<file path="config.mk">
export PLATFORM = ihp-sg13g2
export DESIGN_NAME = hazard_ctrl_mc
export DESIGN_NICKNAME = d
export VERILOG_FILES = /design/src/rtl/hazard_ctrl_mc.sv
export SDC_FILE = /design/constraint.sdc
export NUM_CORES = 1
export LEC_CHECK = 0
export ABC_AREA = 1
export ABC_CLOCK_PERIOD_IN_PS = 2550
export BUFFER_PORTS_ARGS = -buffer_cell sg13g2_buf_4
export CORE_AREA = 20 20 134 137
export CTS_CLUSTER_SIZE = 6
export DETAILED_ROUTE_END_ITERATION = 8
export DIE_AREA = 0 0 154 157
export PLACE_DENSITY_LB_ADDON = 0.1
export SYNTH_ARGS = -nofsm -noshare
export SYNTH_HDL_FRONTEND = slang
export SYNTH_SLANG_ARGS = --single-unit
export TNS_END_PERCENT = 5
</file>
<file path="constraint.sdc">
create_clock -name clk -period 2.55 [get_ports clk]
set_input_delay 0.6375 -clock clk [delete_from_list [all_inputs] [get_ports clk]]
set_output_delay 0.6375 -clock clk [all_outputs]
set_load 0.02 [all_outputs]
</file>
<file path="src/rtl/hazard_ctrl_mc.sv">
// Hazard/forwarding controller for the 5-stage RV32 pipeline: forwarding, load-use,
// multi-cycle EXE and variable-latency memory stalls. Optional perf counters: HAZ_PERF_CNT_EN.
module hazard_ctrl_mc #(
    parameter int unsigned REG_AW = 5,
    parameter int unsigned MC_LAT = 4,
    parameter int unsigned MEM_TO = 255
`ifdef HAZ_PERF_CNT_EN
    ,
    parameter int unsigned CNT_W  = 32
`endif
) (
    input  logic              clk,
    input  logic              rst,
    input  logic              Branch_ID,
    input  logic              rs1use_ID,
    input  logic              rs2use_ID,
    input  logic [REG_AW-1:0] rs1_ID,
    input  logic [REG_AW-1:0] rs2_ID,
    input  logic [REG_AW-1:0] rd_EXE,
    input  logic [REG_AW-1:0] rd_MEM,
    input  logic [REG_AW-1:0] rs2_EXE,
    input  logic              RegWrite_EXE,
    input  logic              RegWrite_MEM,
    input  logic              DatatoReg_EXE,
    input  logic              DatatoReg_MEM,
    input  logic              mc_op_EXE,
    input  logic              MemAccess_MEM,
    input  logic              mem_ready,
    output logic              PC_EN_IF,
    output logic              reg_FD_EN,
    output logic              reg_DE_EN,
    output logic              reg_EM_EN,
    output logic              reg_MW_EN,
    output logic              reg_FD_flush,
    output logic              reg_DE_flush,
    output logic              reg_EM_flush,
    output logic              reg_MW_flush,
    output logic [1:0]        forward_ctrl_A,
    output logic [1:0]        forward_ctrl_B,
    output logic              forward_ctrl_ls,
    output logic              mc_go,
    output logic              mem_err,
    output logic [1:0]        state_o
`ifdef HAZ_PERF_CNT_EN
    ,
    output logic [CNT_W-1:0]  perf_lu,
    output logic [CNT_W-1:0]  perf_mc,
    output logic [CNT_W-1:0]  perf_mem
`endif
);

    localparam logic [1:0] S_RUN      = 2'd0;
    localparam logic [1:0] S_MC_WAIT  = 2'd1;
    localparam logic [1:0] S_MEM_WAIT = 2'd2;

    localparam int unsigned    WCW       = $clog2(MEM_TO + 2);
    localparam logic [7:0]     MC_INIT   = 8'(MC_LAT - 2);
    localparam logic [WCW-1:0] WCNT_MAX  = WCW'(MEM_TO);
    localparam logic [WCW-1:0] WCNT_LAST = WCW'(MEM_TO - 1);

    logic [1:0]     state;
    logic [1:0]     ret;
    logic [7:0]     cnt;
    logic [WCW-1:0] wcnt;

    logic hit_e1, hit_e2, hit_m1, hit_m2;
    logic load_use, mem_stall, mc_stall;

    always_comb begin
        hit_e1 = rs1use_ID & (rs1_ID != '0) & (rs1_ID == rd_EXE) & RegWrite_EXE;
        hit_e2 = rs2use_ID & (rs2_ID != '0) & (rs2_ID == rd_EXE) & RegWrite_EXE;
        hit_m1 = rs1use_ID & (rs1_ID != '0) & (rs1_ID == rd_MEM) & RegWrite_MEM;
        hit_m2 = rs2use_ID & (rs2_ID != '0) & (rs2_ID == rd_MEM) & RegWrite_MEM;
    end

    // A load in EXE cannot forward; it falls through to the MEM match (or stalls).
    function automatic logic [1:0] fwd_sel(input logic he, input logic hm,
                                           input logic ld_exe, input logic ld_mem);
        if (he && !ld_exe)
            return 2'b01;
        else if (hm)
            return ld_mem ? 2'b11 : 2'b10;
        else
            return 2'b00;
    endfunction

    always_comb begin
        load_use = (hit_e1 | hit_e2) & DatatoReg_EXE;
        if (state == S_MEM_WAIT)
            mem_stall = ~mem_ready;
        else
            mem_stall = MemAccess_MEM & ~mem_ready;
        mc_stall = ((state == S_RUN) & mc_op_EXE & ~mem_stall) |
                   ((state == S_MC_WAIT) & (cnt != '0));
    end

    always_comb begin
        PC_EN_IF        = 1'b1;
        reg_FD_EN       = 1'b1;
        reg_DE_EN       = 1'b1;
        reg_EM_EN       = 1'b1;
        reg_MW_EN       = 1'b1;
        reg_FD_flush    = 1'b0;
        reg_DE_flush    = 1'b0;
        reg_EM_flush    = 1'b0;
        reg_MW_flush    = 1'b0;
        forward_ctrl_A  = fwd_sel(hit_e1, hit_m1, DatatoReg_EXE, DatatoReg_MEM);
        forward_ctrl_B  = fwd_sel(hit_e2, hit_m2, DatatoReg_EXE, DatatoReg_MEM);
        forward_ctrl_ls = DatatoReg_MEM & RegWrite_MEM & (rd_MEM == rs2_EXE) &
                          (rs2_EXE != '0);
        mc_go           = (state == S_RUN) & mc_op_EXE & ~mem_stall;

        if (mem_stall) begin
            PC_EN_IF     = 1'b0;
            reg_FD_EN    = 1'b0;
            reg_DE_EN    = 1'b0;
            reg_EM_EN    = 1'b0;
            reg_MW_flush = 1'b1;
        end else if (mc_stall) begin
            PC_EN_IF     = 1'b0;
            reg_FD_EN    = 1'b0;
            reg_DE_EN    = 1'b0;
            reg_EM_flush = 1'b1;
        end else if (load_use) begin
            PC_EN_IF     = 1'b0;
            reg_FD_EN    = 1'b0;
            reg_DE_flush = 1'b1;
        end else begin
            reg_FD_flush = Branch_ID;
        end

        if (rst) begin
            PC_EN_IF        = 1'b1;
            reg_FD_EN       = 1'b1;
            reg_DE_EN       = 1'b1;
            reg_EM_EN       = 1'b1;
            reg_MW_EN       = 1'b1;
            reg_FD_flush    = 1'b1;
            reg_DE_flush    = 1'b1;
            reg_EM_flush    = 1'b1;
            reg_MW_flush    = 1'b1;
            forward_ctrl_A  = 2'b00;
            forward_ctrl_B  = 2'b00;
            forward_ctrl_ls = 1'b0;
            mc_go           = 1'b0;
        end
    end

    // cnt stays frozen while a memory stall interrupts MC_WAIT; ret remembers where to resume.
    always_ff @(posedge clk) begin
        if (rst) begin
            state   <= S_RUN;
            ret     <= S_RUN;
            cnt     <= '0;
            wcnt    <= '0;
            mem_err <= 1'b0;
        end else begin
            case (state)
                S_RUN: begin
                    if (mem_stall) begin
                        state <= S_MEM_WAIT;
                        ret   <= S_RUN;
                        wcnt  <= '0;
                    end else if (mc_op_EXE) begin
                        cnt   <= MC_INIT;
                        state <= S_MC_WAIT;
                    end
                end
                S_MC_WAIT: begin
                    if (mem_stall) begin
                        state <= S_MEM_WAIT;
                        ret   <= S_MC_WAIT;
                        wcnt  <= '0;
                    end else if (cnt != '0) begin
                        cnt <= cnt - 8'd1;
                    end else begin
                        state <= S_RUN;
                    end
                end
                S_MEM_WAIT: begin
                    if (mem_ready) begin
                        state <= ret;
                        wcnt  <= '0;
                    end else begin
                        if (wcnt != WCNT_MAX)
                            wcnt <= wcnt + 1'b1;
                        if (wcnt == WCNT_LAST)
                            mem_err <= 1'b1;
                    end
                end
                default: state <= S_RUN;
            endcase
        end
    end

    assign state_o = state;

`ifdef HAZ_PERF_CNT_EN
    always_ff @(posedge clk) begin
        if (rst) begin
            perf_lu  <= '0;
            perf_mc  <= '0;
            perf_mem <= '0;
        end else if (mem_stall) begin
            if (perf_mem != '1)
                perf_mem <= perf_mem + 1'b1;
        end else if (mc_stall) begin
            if (perf_mc != '1)
                perf_mc <= perf_mc + 1'b1;
        end else if (load_use) begin
            if (perf_lu != '1)
                perf_lu <= perf_lu + 1'b1;
        end
    end
`endif

endmodule
</file>
* Yosys cells after proc, flatten, opt, wreduce, memory -nomap -nowiden
Index checks and enable logic that the tools add are counted.
** Cells by class
- $add $sub $neg :: 2
- Equality and inequality tests :: 20
- Mux-type cells :: 50
- Bitwise operators :: 22
- Reduce and logical (&&, ||, !) cells :: 16
** Operators by type and width (number)
- 8-bit 2-to-1 mux :: 4
- 9-bit 2-to-1 mux :: 3
- 1-bit 2-to-1 mux :: 26
- 2-bit 2-to-1 mux :: 13
- 5-bit == test :: 5
- 1-bit AND :: 18
- 9-bit one-hot mux with 2 select lines :: 1
- 8-bit one-hot mux with 2 select lines :: 1
- 5-bit nonzero test :: 3
- 2-bit inequality test, second input constant :: 6
- 3-bit AND reduction :: 4
- 9-bit by 1-bit adder with 9-bit output, second input constant :: 1
- 9-bit by 8-bit == test with 1-bit output, second input constant :: 1
- 9-bit by 8-bit inequality test with 1-bit output, second input constant :: 1
- 8-bit nonzero test :: 1
- 8-bit by 1-bit subtractor with 8-bit output, second input constant :: 1
- 3-bit inequality test, second input constant :: 2
- 2-bit one-hot mux with 3 select lines :: 1
- 5-bit AND reduction :: 1
- 2-bit by 1-bit inequality test with 1-bit output, second input constant :: 2
- 2-bit one-hot mux with 2 select lines :: 1
- 2-bit nonzero test :: 2
- 3-bit by 2-bit inequality test with 1-bit output, second input constant :: 1
- 2-bit by 1-bit == test with 1-bit output, second input constant :: 1
- 7 further kinds :: 10
** Word-level totals
- Register bits after elaboration :: 22
- Output and inout bits :: 18
- Logic and storage cells :: 115

* Longest topological paths before layout
Gate-level depths: netlist of run 1.
- Word-level depth :: 10
- Depth in mapped cells :: 12
- Depth with buffers taken out :: 11

* Worst setup path after synthesis of run 1
OpenSTA, ideal clock, no wires.
- Kind :: input -> output
- Start :: input mem_ready
- End :: output reg_FD_EN
- Data arrival time :: 1.439 ns
- Required time :: 1.913 ns
- Path slack :: 0.473 ns
- Stages :: 10
- Cells stage by stage :: nor2_2 inv_1 nor2_2 inv_1 nand2_1 inv_1 nand2_1 a21oi_1 a21o_1 buf_1
** On the way
- Cells in the longest elaborated chain, start to end :: 9
** Ends and longest elaborated chain
- start: declaration :: RTL line 28 : input logic mem_ready,
- 1-bit inverter (no source line) (*)
- 1-bit AND :: RTL line 92 : mem_stall = MemAccess_MEM & ~mem_ready;
- 1-bit 2-to-1 mux (*) :: RTL line 89 : if (state == S_MEM_WAIT)
- 1-bit inverter :: RTL line 93 : mc_stall = ((state == S_RUN) & mc_op_EXE & ~mem_stall) |
- 1-bit AND :: RTL line 93
- 1-bit OR :: RTL line 93
- 1-bit 2-to-1 mux
- 1-bit 2-to-1 mux (*) (2 in a row)
- end: declaration :: RTL line 30 : output logic reg_FD_EN,
Every way passes the cells marked *; elsewhere a longest branch is shown, timed or not.

* Final worst setup path of run 1
- Start :: input mem_ready
- End :: output reg_DE_flush
** On the way
- Cells in the longest elaborated chain, start to end :: 9
** Ends and longest elaborated chain
- 1-bit inverter (no source line) (*)
- 1-bit AND :: RTL line 92
- 1-bit 2-to-1 mux (*) :: RTL line 89
- 1-bit inverter :: RTL line 93
- 1-bit AND :: RTL line 93
- 1-bit OR :: RTL line 93
- 1-bit 2-to-1 mux :: RTL line 119 : end else if (mc_stall) begin
- 1-bit 2-to-1 mux (*) :: RTL line 113 : if (mem_stall) begin
- 1-bit 2-to-1 mux (*) :: RTL line 132 : if (rst) begin
- end: declaration :: RTL line 35 : output logic reg_DE_flush,
Marked as above.

==> results of run 1 <==
-- metrics by stage --
stage               total power [mW]  worst slack (ns)  instances  utilization  hold slack (ns)
global placement               0.747             0.285        343        0.318            0.276
detailed placement             0.747             0.263        343        0.318            0.274
finish                         0.895             0.283        351        0.324            0.279
floorplan                      0.653             0.473        287            -            0.256
CTS                            0.910             0.258        351        0.324            0.287
global route                   0.954             0.102        351        0.324            0.295
-- final cells by class --
class                      instances  area (um2)  area share
tie                               22         160      0.0381
sequential                        21        1030       0.246
multi-input combinational        204        1880       0.450
timing repair buffer              64         851       0.203
clock inverter                     3        16.3     0.00390
inverter                          32         174      0.0416
clock buffer                       5        72.6      0.0173
-- synthesized netlist by cell type --
cell      count  share of area
nor3_1        4          0.011
nand3_1      26          0.074
nor2_2        3          0.010
nor2b_2       1         0.0040
nand3b_1      1         0.0040
inv_1        32          0.055
dfrbpq_1     21           0.32
nand2_1      54           0.12
and3_1        1         0.0040
nand2_2       2         0.0069
o21ai_1       9          0.026
xnor2_1      12          0.055
buf_4         3          0.014
a21oi_1      18          0.051
nor2b_1      13          0.037
buf_1         3         0.0069
xor2_1       11          0.050
nor4_1        3          0.010
nor2_1       26          0.059
a21o_1        1         0.0040
nand4_1       6          0.021
and2_1        3         0.0086
nand2b_1      8          0.023
nor3_2        1         0.0051
tiehi         1         0.0023
or4_1         1         0.0046
buf_2         2         0.0057
-- worst max path at each step --
| stage | startpoint | endpoint | slack [ns] |
|---|---|---|---|
| CTS | mem_ready | reg_DE_flush | 0.26 |
| global route | cnt[0] | reg_DE_flush | 0.10 |
| finish | mem_ready | reg_DE_flush | 0.28 |
| floorplan | mem_ready | reg_FD_EN | 0.47 |
| global placement | mem_ready | reg_DE_flush | 0.28 |
| detailed placement | mem_ready | reg_DE_flush | 0.26 |
-- power breakdown --
group | internal (mW) | switching, mW | total, mW
Clock | 0.0759 | 0.0801 | 0.156
Sequential | 0.480 | 0.0111 | 0.491
Combinational | 0.117 | 0.131 | 0.248
-- sequential cells by signal, indices dropped and copies added, names as in the netlist --
register and count:
cnt 8, ret 1, state_o 2, wcnt 9
mem_err 1
-- layout by cell type, fill, tap and decap left out, types with 8 or more instances in the layout --
cell and count:
inv_1 35, buf_1 10, xnor2_1 12, nand2b_1 8
o21ai_1 9, xor2_1 11, nor2_1 26, a21oi_1 18
nand2_1 54, dfrbpq_1 21, nor2b_1 13, buf_4 58
tiehi 22, nand3_1 26
-- kinds of logic (layout without fill, tap and decap cells) --
logic type | count (synthesis) | in the layout | share of synthesized area
compound gates | 28 | 28 | 0.0811
buf+inv | 40 | 104 | 0.0811
xor+xnor | 23 | 23 | 0.105
flops | 21 | 21 | 0.324
simple gates | 153 | 153 | 0.407
other cells | 1 | 22 | 0.00228
-- metal layers --
layer   vias to the layer above  wire (um)  part of all wire
Metal1                     1012          -                 -
Metal2                      737       3630              0.49
Metal3                        8       3720              0.50
Metal4                        0         31            0.0042
Metal5                        -          0                 0
==> implementation parameters, run 1 <==
Parameter                              Value

Synth
  Post-synthesis cell count    266
  Number of synthesized register bits    21
  Syn. warnings    1
  Number of unique standard cell types used by synthesis    27
  Sequential element share of the synthesized area    0.324
  Cell area after synthesis    3180 um2
  Mean post-synth cell area    11.9 um2

Worst hold path
  Number of cells traversed by the worst hold path    1
  Hold crit path type    flop to flop
  Startpoint of the tightest hold check path    wcnt[8]
  Worst hold endpoint    wcnt[8]

STA
  Time the worst path needs with I/O delays and setup    ~2.3 ns
  TNS Setup    0 ns
  Fmax    441 MHz
  Final number of max-transition violations    0
  Setup repair after global routing missed its margin    false
  Number of max-fanout violations in the final report    0
  Worst-case headroom to the max-slew limit    0.898
  Endpoints failing setup    0
  Post-Route Skew    0.00355 ns
  Final Cycle Share    0.889
  Number of hold violations in the final report    0
  Worst Max-Slew Pin Slew    0.257 ns

Clocking
  Post-cts gate resize count    0
  Number of setup buffers added after CTS    0
  Clk pin slew, worst setup/hold paths    0.04 ns
  Clock Root Buffer    buf_4
  Max clock buf depth    2
  Hold buffer count at cts    0
  TritonCTS buffer count    5
  Clock tree from TritonCTS    done
  H-tree Lvls    2
  Clock Latency Late Sink    0.19 ns
  Clock sink count    21

Drt
  Routed via count divided by cell count    5.01
  Number of nets with antenna violations after detailed routing    0
  Starting DRC count in detailed routing    32
  Post-DR wirelength/cell    21.0 um
  Number of remaining DRC errors    0
  Routed WL    7380 um
  Routed vias    1,757
  First drt pass iteration count    4

Worst setup path
  Crit Reg-Reg Endpoint    cnt[3]
  Register-to-Register Setup Slack    1.01 ns
  Worst R2R Path Depth    9
  Biggest cell delay along the critical path    between 0.1 and 0.15 ns
  Cell breakdown of the critical path    buf_4, nor2_2, inv_1, nor2_2, inv_1, nand2_1, inv_1, nand2_1, a21oi_1, inv_1, o21ai_1, buf_4
  Setup crit start kind    input pin
  Critical Path Fanout Max    6
  Arrival time reported for the critical path endpoint    between 1.5 and 2 ns
  Cell with the largest stage delay on the worst path    a21oi_1
  WP buf/inv    6
  Critical Path Most Common Cell    inv_1
  Total stage count of the critical path    12
  Type of destination of the critical path    output pin
  Top cell family by delay on the critical path    buffers and inverters
  WP data required    1.91 ns
  Origin of the critical flop-to-flop path    cnt[0]
  Type of the worst setup path    input pin to output pin

Placed design
  Standard cell area after detailed placement    4100 um2
  GPL Wtd Cong    0.554
  Dpl hpwl    6280 um
  Port buffer count    53

Global routing
  Pin count of the biggest net entering global routing    9
  Via count of the first global-routing pass    1,884
  Overall fraction of global-route tracks in use    0.0437
  Number of antenna violations at the first check in global routing    0
  Layer with the highest usage    Metal2
  Global routing Metal2 resource utilization    0.0991
  Metal4 routing resource usage after global routing    0
  Global routing Metal3 resource utilization    0.0780
  Grt ovf    0
  First-pass GRT wire length    11,700 um

Floorplanning
  Core Area    12,900 um2
  Starting utilization of the core area    0.246
  Die Ht    between 150 and 200 um
  Die boundary width    154 um
  Site Rows    30
  Tapcells inserted    0
  Floorplan die area    24,200 um2
  Number of ports placed on the die boundary    55

Cells and area
  Diode insertion count for antenna repair    0
  Count of fill cells added during filler insertion    914
  Final std cell area, no fill    4190 um2
  Fraction of layout instances using a drive strength above 1    0.188
  Area growth, synth to finish    31.8%
  Net total in the final layout    approximately 390

Pwr
  Maximum ir drop on the vdd rail    1960 uV
  Power density normalized to cell area    214 nW/um2
  Total leakage power    557 nW

Outcome
  Run status    finished clean

Job
  Max Cap Viol    0
(Power assumes the default switching activity.)
==> run 2, diff against run 1 <==
--- a/config.mk
+++ b/config.mk
@@ -8,11 +8,14 @@
 export ABC_AREA = 1
 export ABC_CLOCK_PERIOD_IN_PS = 2550
 export BUFFER_PORTS_ARGS = -buffer_cell sg13g2_buf_4
-export CORE_AREA = 20 20 134 137
+export CELL_PAD_IN_SITES_DETAIL_PLACEMENT = 0
+export CELL_PAD_IN_SITES_GLOBAL_PLACEMENT = 1
+export CORE_AREA = 20 20 129 143
 export CTS_CLUSTER_SIZE = 6
 export DETAILED_ROUTE_END_ITERATION = 8
-export DIE_AREA = 0 0 154 157
+export DIE_AREA = 0 0 149 163
 export PLACE_DENSITY_LB_ADDON = 0.1
+export RECOVER_POWER = 25
 export SYNTH_ARGS = -nofsm -noshare
 export SYNTH_HDL_FRONTEND = slang
 export SYNTH_SLANG_ARGS = --single-unit
==> run 2 against run 1 <==
  * Global-route usage up 0.077 points
  * Power about the same
  * Clock power up 3%
  * First-iteration DRC count up 53%
  * Utilization up 0.21 points
  * Clock skew up 0.0045 ns
  * Setup slack worse by 0.051 ns
  * Sequential share of layout area up 0.20 points
  * Die area up 0.45%
  * Fmax down 2.2%
  * Via count up 0.91%
  * Critical path type unchanged
==> implementation parameters, run 2 (synthesized netlist as in run 1, its figures left out) <==
Parameter                              Value

Clocking
  Hold buffer count at cts    0
  Number of setup buffers added after CTS    0
  Max clock buf depth    2
  Clock sink count    21
  Clock tree from TritonCTS    done
  Post-cts gate resize count    0
  Clk pin slew, worst setup/hold paths    ~0.040 ns
  TritonCTS buffer count    5
  Clock Latency Late Sink    0.20 ns
  Clock Root Buffer    buf_4
  H-tree Lvls    2

Cells and area
  Fraction of layout instances using a drive strength above 1    0.174
  Highest-count cells in the layout ignoring fill and taps    buf_4, nand2_1, inv_1
  Area growth, synth to finish    30.7%
  Top reg by flops    wcnt
  Final std cell area, no fill    4150 um2
  Most common library cell in the layout ignoring fill and taps    buf_4
  Number of flip-flops in the largest register    9
  Net total in the final layout    roughly 390
  Diode insertion count for antenna repair    0
  Count of fill cells added during filler insertion    between 900 and 1,000

Floorplanning
  Floorplan die area    approximately 24,000 um2
  Starting utilization of the core area    0.250
  Tapcells inserted    0
  Site Rows    31
  Number of ports placed on the die boundary    55
  Die Ht    163 um
  Core Area    12,700 um2
  Die boundary width    149 um

Pwr
  Total leakage power    around 540 nW
  Overall power after layout    0.895 mW
  Power density normalized to cell area    216 nW/um2
  Maximum ir drop on the vdd rail    ~3500 uV

STA
  Post-Route Skew    around 0.008 ns
  Final number of max-transition violations    0
  Worst Max-Slew Pin Slew    0.230 ns
  TNS Setup    0 ns
  Setup repair after global routing missed its margin    false
  Final Cycle Share    0.909
  Time the worst path needs with I/O delays and setup    2.32 ns
  Number of hold violations in the final report    0
  Worst-case headroom to the max-slew limit    0.908
  Worst-case hold slack    0.282 ns
  Number of max-fanout violations in the final report    0
  Endpoints failing setup    0
  Fmax    431 MHz

Drt
  First drt pass iteration count    4
  Number of nets with antenna violations after detailed routing    0
  Post-DR wirelength/cell    21.5 um
  Metal3 wire len    3400 um
  Routed vias    1,773
  Routed via count divided by cell count    5.07
  Routed length on Metal2    3990 um
  Number of remaining DRC errors    0
  Routed WL    7520 um
  Starting DRC count in detailed routing    slightly below 50
  Detailed-routed wire length on Metal4    117 um

Job
  Max Cap Viol    0

Worst setup path
  Cell with the largest stage delay on the worst path    nor2_1
  Critical Path Most Common Cell    inv_1
  Biggest cell delay along the critical path    0.19 ns
  Type of destination of the critical path    output pin
  WP data required    1.91 ns
  Critical Path Fanout Max    6
  Cell breakdown of the critical path    buf_4, nor2_1, inv_1, nor2_2, inv_1, nand2_1, inv_1, nand2_1, a21oi_1, a21o_1, buf_4
  Arrival time reported for the critical path endpoint    1.68 ns
  Setup crit start kind    input pin
  Type of the worst setup path    input pin to output pin

Global routing
  Grt ovf    0
  First-pass GRT wire length    11,900 um
  Via count of the first global-routing pass    1,922
  Number of antenna violations at the first check in global routing    0
  Overall fraction of global-route tracks in use    0.0444
  Pin count of the biggest net entering global routing    9

Placed design
  GPL Wtd Cong    between 0.5 and 0.6
  Port buffer count    between 50 and 60
  Standard cell area after detailed placement    4090 um2
  Dpl hpwl    6340 um

Worst hold path
  Hold crit path type    flop to flop

Outcome
  Run status    finished clean
-- run 2: changes by cell type in the layout (fill, tap and decap cells not counted), sizes merged --
cell and delta:
buf -1
-- run 2: worst paths after layout --
| path | cells past startpoint | slack [ns] | to | start |
|---|---|---|---|---|
| worst max-delay path | 11 | 0.23 | PC_EN_IF | mem_ready |
| worst min-delay path | 1 | 0.28 | wcnt[8] | wcnt[8] |
| worst max register to register | 10 | 1.02 | wcnt[0] | state_o[1] |
| worst min register to register | 1 | 0.28 | wcnt[8] | wcnt[8] |
-- run 2: layer usage --
metal | part of all wire | vias up | track usage
Metal1 | - | 1013 | -
Metal2 | 0.53 | 738 | 0.108
Metal3 | 0.45 | 22 | 0.0738
Metal4 | 0.016 | 0 | 0
Metal5 | 0 | - | 0
-- run 2: metrics by stage --
| stage | setup slack [ns] | utilization | instances |
|---|---|---|---|
| 5_1_grt | 0.0613 | 0.327 | 350 |
| 4_1_cts | 0.248 | 0.329 | 350 |
| 2_1_floorplan | 0.473 | - | 287 |
| 3_3_place_gp | 0.286 | 0.322 | 342 |
| 6_report | 0.232 | 0.327 | 350 |
| 3_5_place_dp | 0.250 | 0.322 | 342 |
-- run 2: worst max-delay path: cells and delay by family --
kind / cells / cell delay, ns
AND/OR/NAND/NOR: 4 / 0.40
buffers and inverters: 5 / 0.43
AO/OA/AOI/OAI: 2 / 0.22
-- run 2: cell type report --
cell class	count	area, um2	area share
clock buffers	5	72.6	0.0175
clock inverters	3	16.3	0.00393
inverters	32	174	0.0420
multi-input cells	204	1880	0.453
flip-flops and latches	21	1030	0.248
tie cells	22	160	0.0385
repair buffers	63	820	0.198
-- run 2: power breakdown --
part	total, mW	internal [mW]	switching, mW
sequential	0.491	0.479	0.0116
combinational	0.244	0.114	0.130
clock	0.160	0.0760	0.0840
==> run 3, diff against run 2 <==
--- a/config.mk
+++ b/config.mk
@@ -10,12 +10,12 @@
 export BUFFER_PORTS_ARGS = -buffer_cell sg13g2_buf_4
 export CELL_PAD_IN_SITES_DETAIL_PLACEMENT = 0
 export CELL_PAD_IN_SITES_GLOBAL_PLACEMENT = 1
-export CORE_AREA = 20 20 129 143
+export CORE_AREA = 18 18 127 141
 export CTS_CLUSTER_SIZE = 6
 export DETAILED_ROUTE_END_ITERATION = 8
-export DIE_AREA = 0 0 149 163
+export DIE_AREA = 0 0 145 159
+export GPL_TIMING_DRIVEN = 0
 export PLACE_DENSITY_LB_ADDON = 0.1
-export RECOVER_POWER = 25
 export SYNTH_ARGS = -nofsm -noshare
 export SYNTH_HDL_FRONTEND = slang
 export SYNTH_SLANG_ARGS = --single-unit
==> run 3 against run 2 <==
  * Non-clock buffer count increased by 4
  * Register-to-register slack better by 0.06 ns
  * Wire length rose by 1.7%
  * Clock skew decreased by 0.0049 ns
  * Design area up 1.8%
  * First-iteration DRC count grew 71%
  * Final cell count increased by 1.1%
  * Critical path type unchanged
  * Largest power group unchanged
==> implementation parameters, run 3 (synthesized netlist as in run 1, its figures left out) <==
Parameter                              Value

Pwr
  Maximum ir drop on the vdd rail    ~1700 uV
  Power density normalized to cell area    214 nW/um2
  Overall power after layout    between 0.9 and 1 mW
  Total leakage power    568 nW

Outcome
  Run status    finished clean

Placed design
  DP Cell Count    346
  Dpl hpwl    approximately 6400 um
  Placement-stage worst setup slack    0.0427 ns
  GPL Wtd Cong    0.490
  Port buffer count    52
  Standard cell area after detailed placement    4140 um2

Floorplanning
  Starting utilization of the core area    0.242
  Floorplan die area    ~23,000 um2
  Die Ht    159 um
  Core Area    between 10,000 and 15,000 um2
  Die boundary width    ~150 um
  Number of ports placed on the die boundary    55
  Site Rows    32
  Tapcells inserted    0

Clocking
  Clock Latency Late Sink    0.19 ns
  TritonCTS buffer count    5
  Number of setup buffers added after CTS    0
  Clock sink count    21
  Clk pin slew, worst setup/hold paths    0.05 ns
  Post-cts gate resize count    0
  Clock tree from TritonCTS    done
  Hold buffer count at cts    0
  Max clock buf depth    2
  Clock Root Buffer    buf_4
  H-tree Lvls    2

Worst setup path
  Critical Path Fanout Max    8
  Register-to-Register Setup Slack    approximately 1.1 ns
  Type of destination of the critical path    output pin
  Arrival time reported for the critical path endpoint    about 1.7 ns
  Worst R2R Path Depth    10
  Type of the worst setup path    input pin to output pin
  Crit Reg-Reg Endpoint    wcnt[1]
  WP data required    1.91 ns
  Setup crit start kind    input pin
  Origin of the critical flop-to-flop path    wcnt[0]

STA
  TNS Setup    0 ns
  Post-Route Skew    0.00308 ns
  Final worst-path setup slack    0.187 ns
  Endpoints failing setup    0
  Setup repair after global routing missed its margin    false
  Number of max-fanout violations in the final report    0
  Fmax    around 420 MHz
  Final number of max-transition violations    0
  Number of hold violations in the final report    0
  Worst Max-Slew Pin Slew    0.245 ns
  Worst-case hold slack    0.281 ns
  Time the worst path needs with I/O delays and setup    2.36 ns
  Final Cycle Share    0.927
  Worst-case headroom to the max-slew limit    0.902

Drt
  Post-DR wirelength/cell    21.6 um
  Starting DRC count in detailed routing    84
  Detailed-routed wire length on Metal4    58 um
  First drt pass iteration count    4
  Routed WL    7650 um
  Routed vias    1,755
  Metal3 wire len    3030 um
  Routed length on Metal2    4560 um
  Top Metal Used    Metal4
  Number of remaining DRC errors    0
  Number of nets with antenna violations after detailed routing    0
  Routed via count divided by cell count    4.96

Cells and area
  Number of flip-flops in the largest register    9
  Filler-free cell count of the finished design    354
  Seq. cell area    1030 um2
  Final std cell area, no fill    about 4200 um2
  Top reg by flops    wcnt
  Diode insertion count for antenna repair    0
  Multi-input combinational cell area    1880 um2
  Count of fill cells added during filler insertion    929
  Most common library cell in the layout ignoring fill and taps    buf_4
  Area growth, synth to finish    33.1%
  Core occupancy in the finished layout    0.322
  Fraction of layout instances using a drive strength above 1    0.201
  Net total in the final layout    390
  Highest-count cells in the layout ignoring fill and taps    buf_4, nand2_1, inv_1

Global routing
  Via count of the first global-routing pass    between 1,500 and 2,000
  Number of antenna violations at the first check in global routing    0
  Grt ovf    0
  Pin count of the biggest net entering global routing    9
  Overall fraction of global-route tracks in use    0.0473
  First-pass GRT wire length    12,200 um

Worst hold path
  Number of cells traversed by the worst hold path    1
  Worst hold endpoint    wcnt[8]
  Startpoint of the tightest hold check path    wcnt[8]
  Hold crit path type    flop to flop

Job
  Max Cap Viol    0
-- run 3: cell type report --
| class | count | area share |
|---|---|---|
| multi-input cells | 204 | 0.445 |
| flip-flops and latches | 21 | 0.243 |
| repair buffers | 59 | 0.191 |
| inverters | 32 | 0.0416 |
| tie cells | 22 | 0.0378 |
| plain buffers | 8 | 0.0197 |
| clock buffers | 5 | 0.0172 |
| clock inverters | 3 | 0.00386 |
-- run 3: how the worst max path moves through the flow --
stage	slack, ns	endpoint	start	depth (start not counted)
detailed placement	0.04	reg_EM_flush	mem_ready	12
CTS	0.04	reg_EM_flush	mem_ready	12
global placement	0.13	reg_FD_EN	mem_ready	12
finish	0.19	reg_EM_flush	mem_ready	12
floorplan	0.47	reg_FD_EN	mem_ready	10
global route	0.02	reg_EM_flush	mem_ready	12
-- run 3: critical path, cell delays in order --
cell and delay (ns):
buf_4 0.06, nor2_2 0.13, inv_2 0.09, nor2_2 0.10, inv_1 0.08, nand2_1 0.06
inv_1 0.06, nand3_1 0.07, buf_4 0.11, buf_2 0.12, nand3_1 0.09, buf_4 0.11
-- run 3: layer usage --
layer	up-vias	track usage
Metal1	1021	-
Metal2	722	0.128
Metal3	12	0.0684
Metal4	0	0
Metal5	-	0
-- run 3: report_power, final --
group	internal (mW)	switching, mW
logic	0.120	0.133
clock network	0.0761	0.0858
registers	0.479	0.0106
total	0.675	0.229
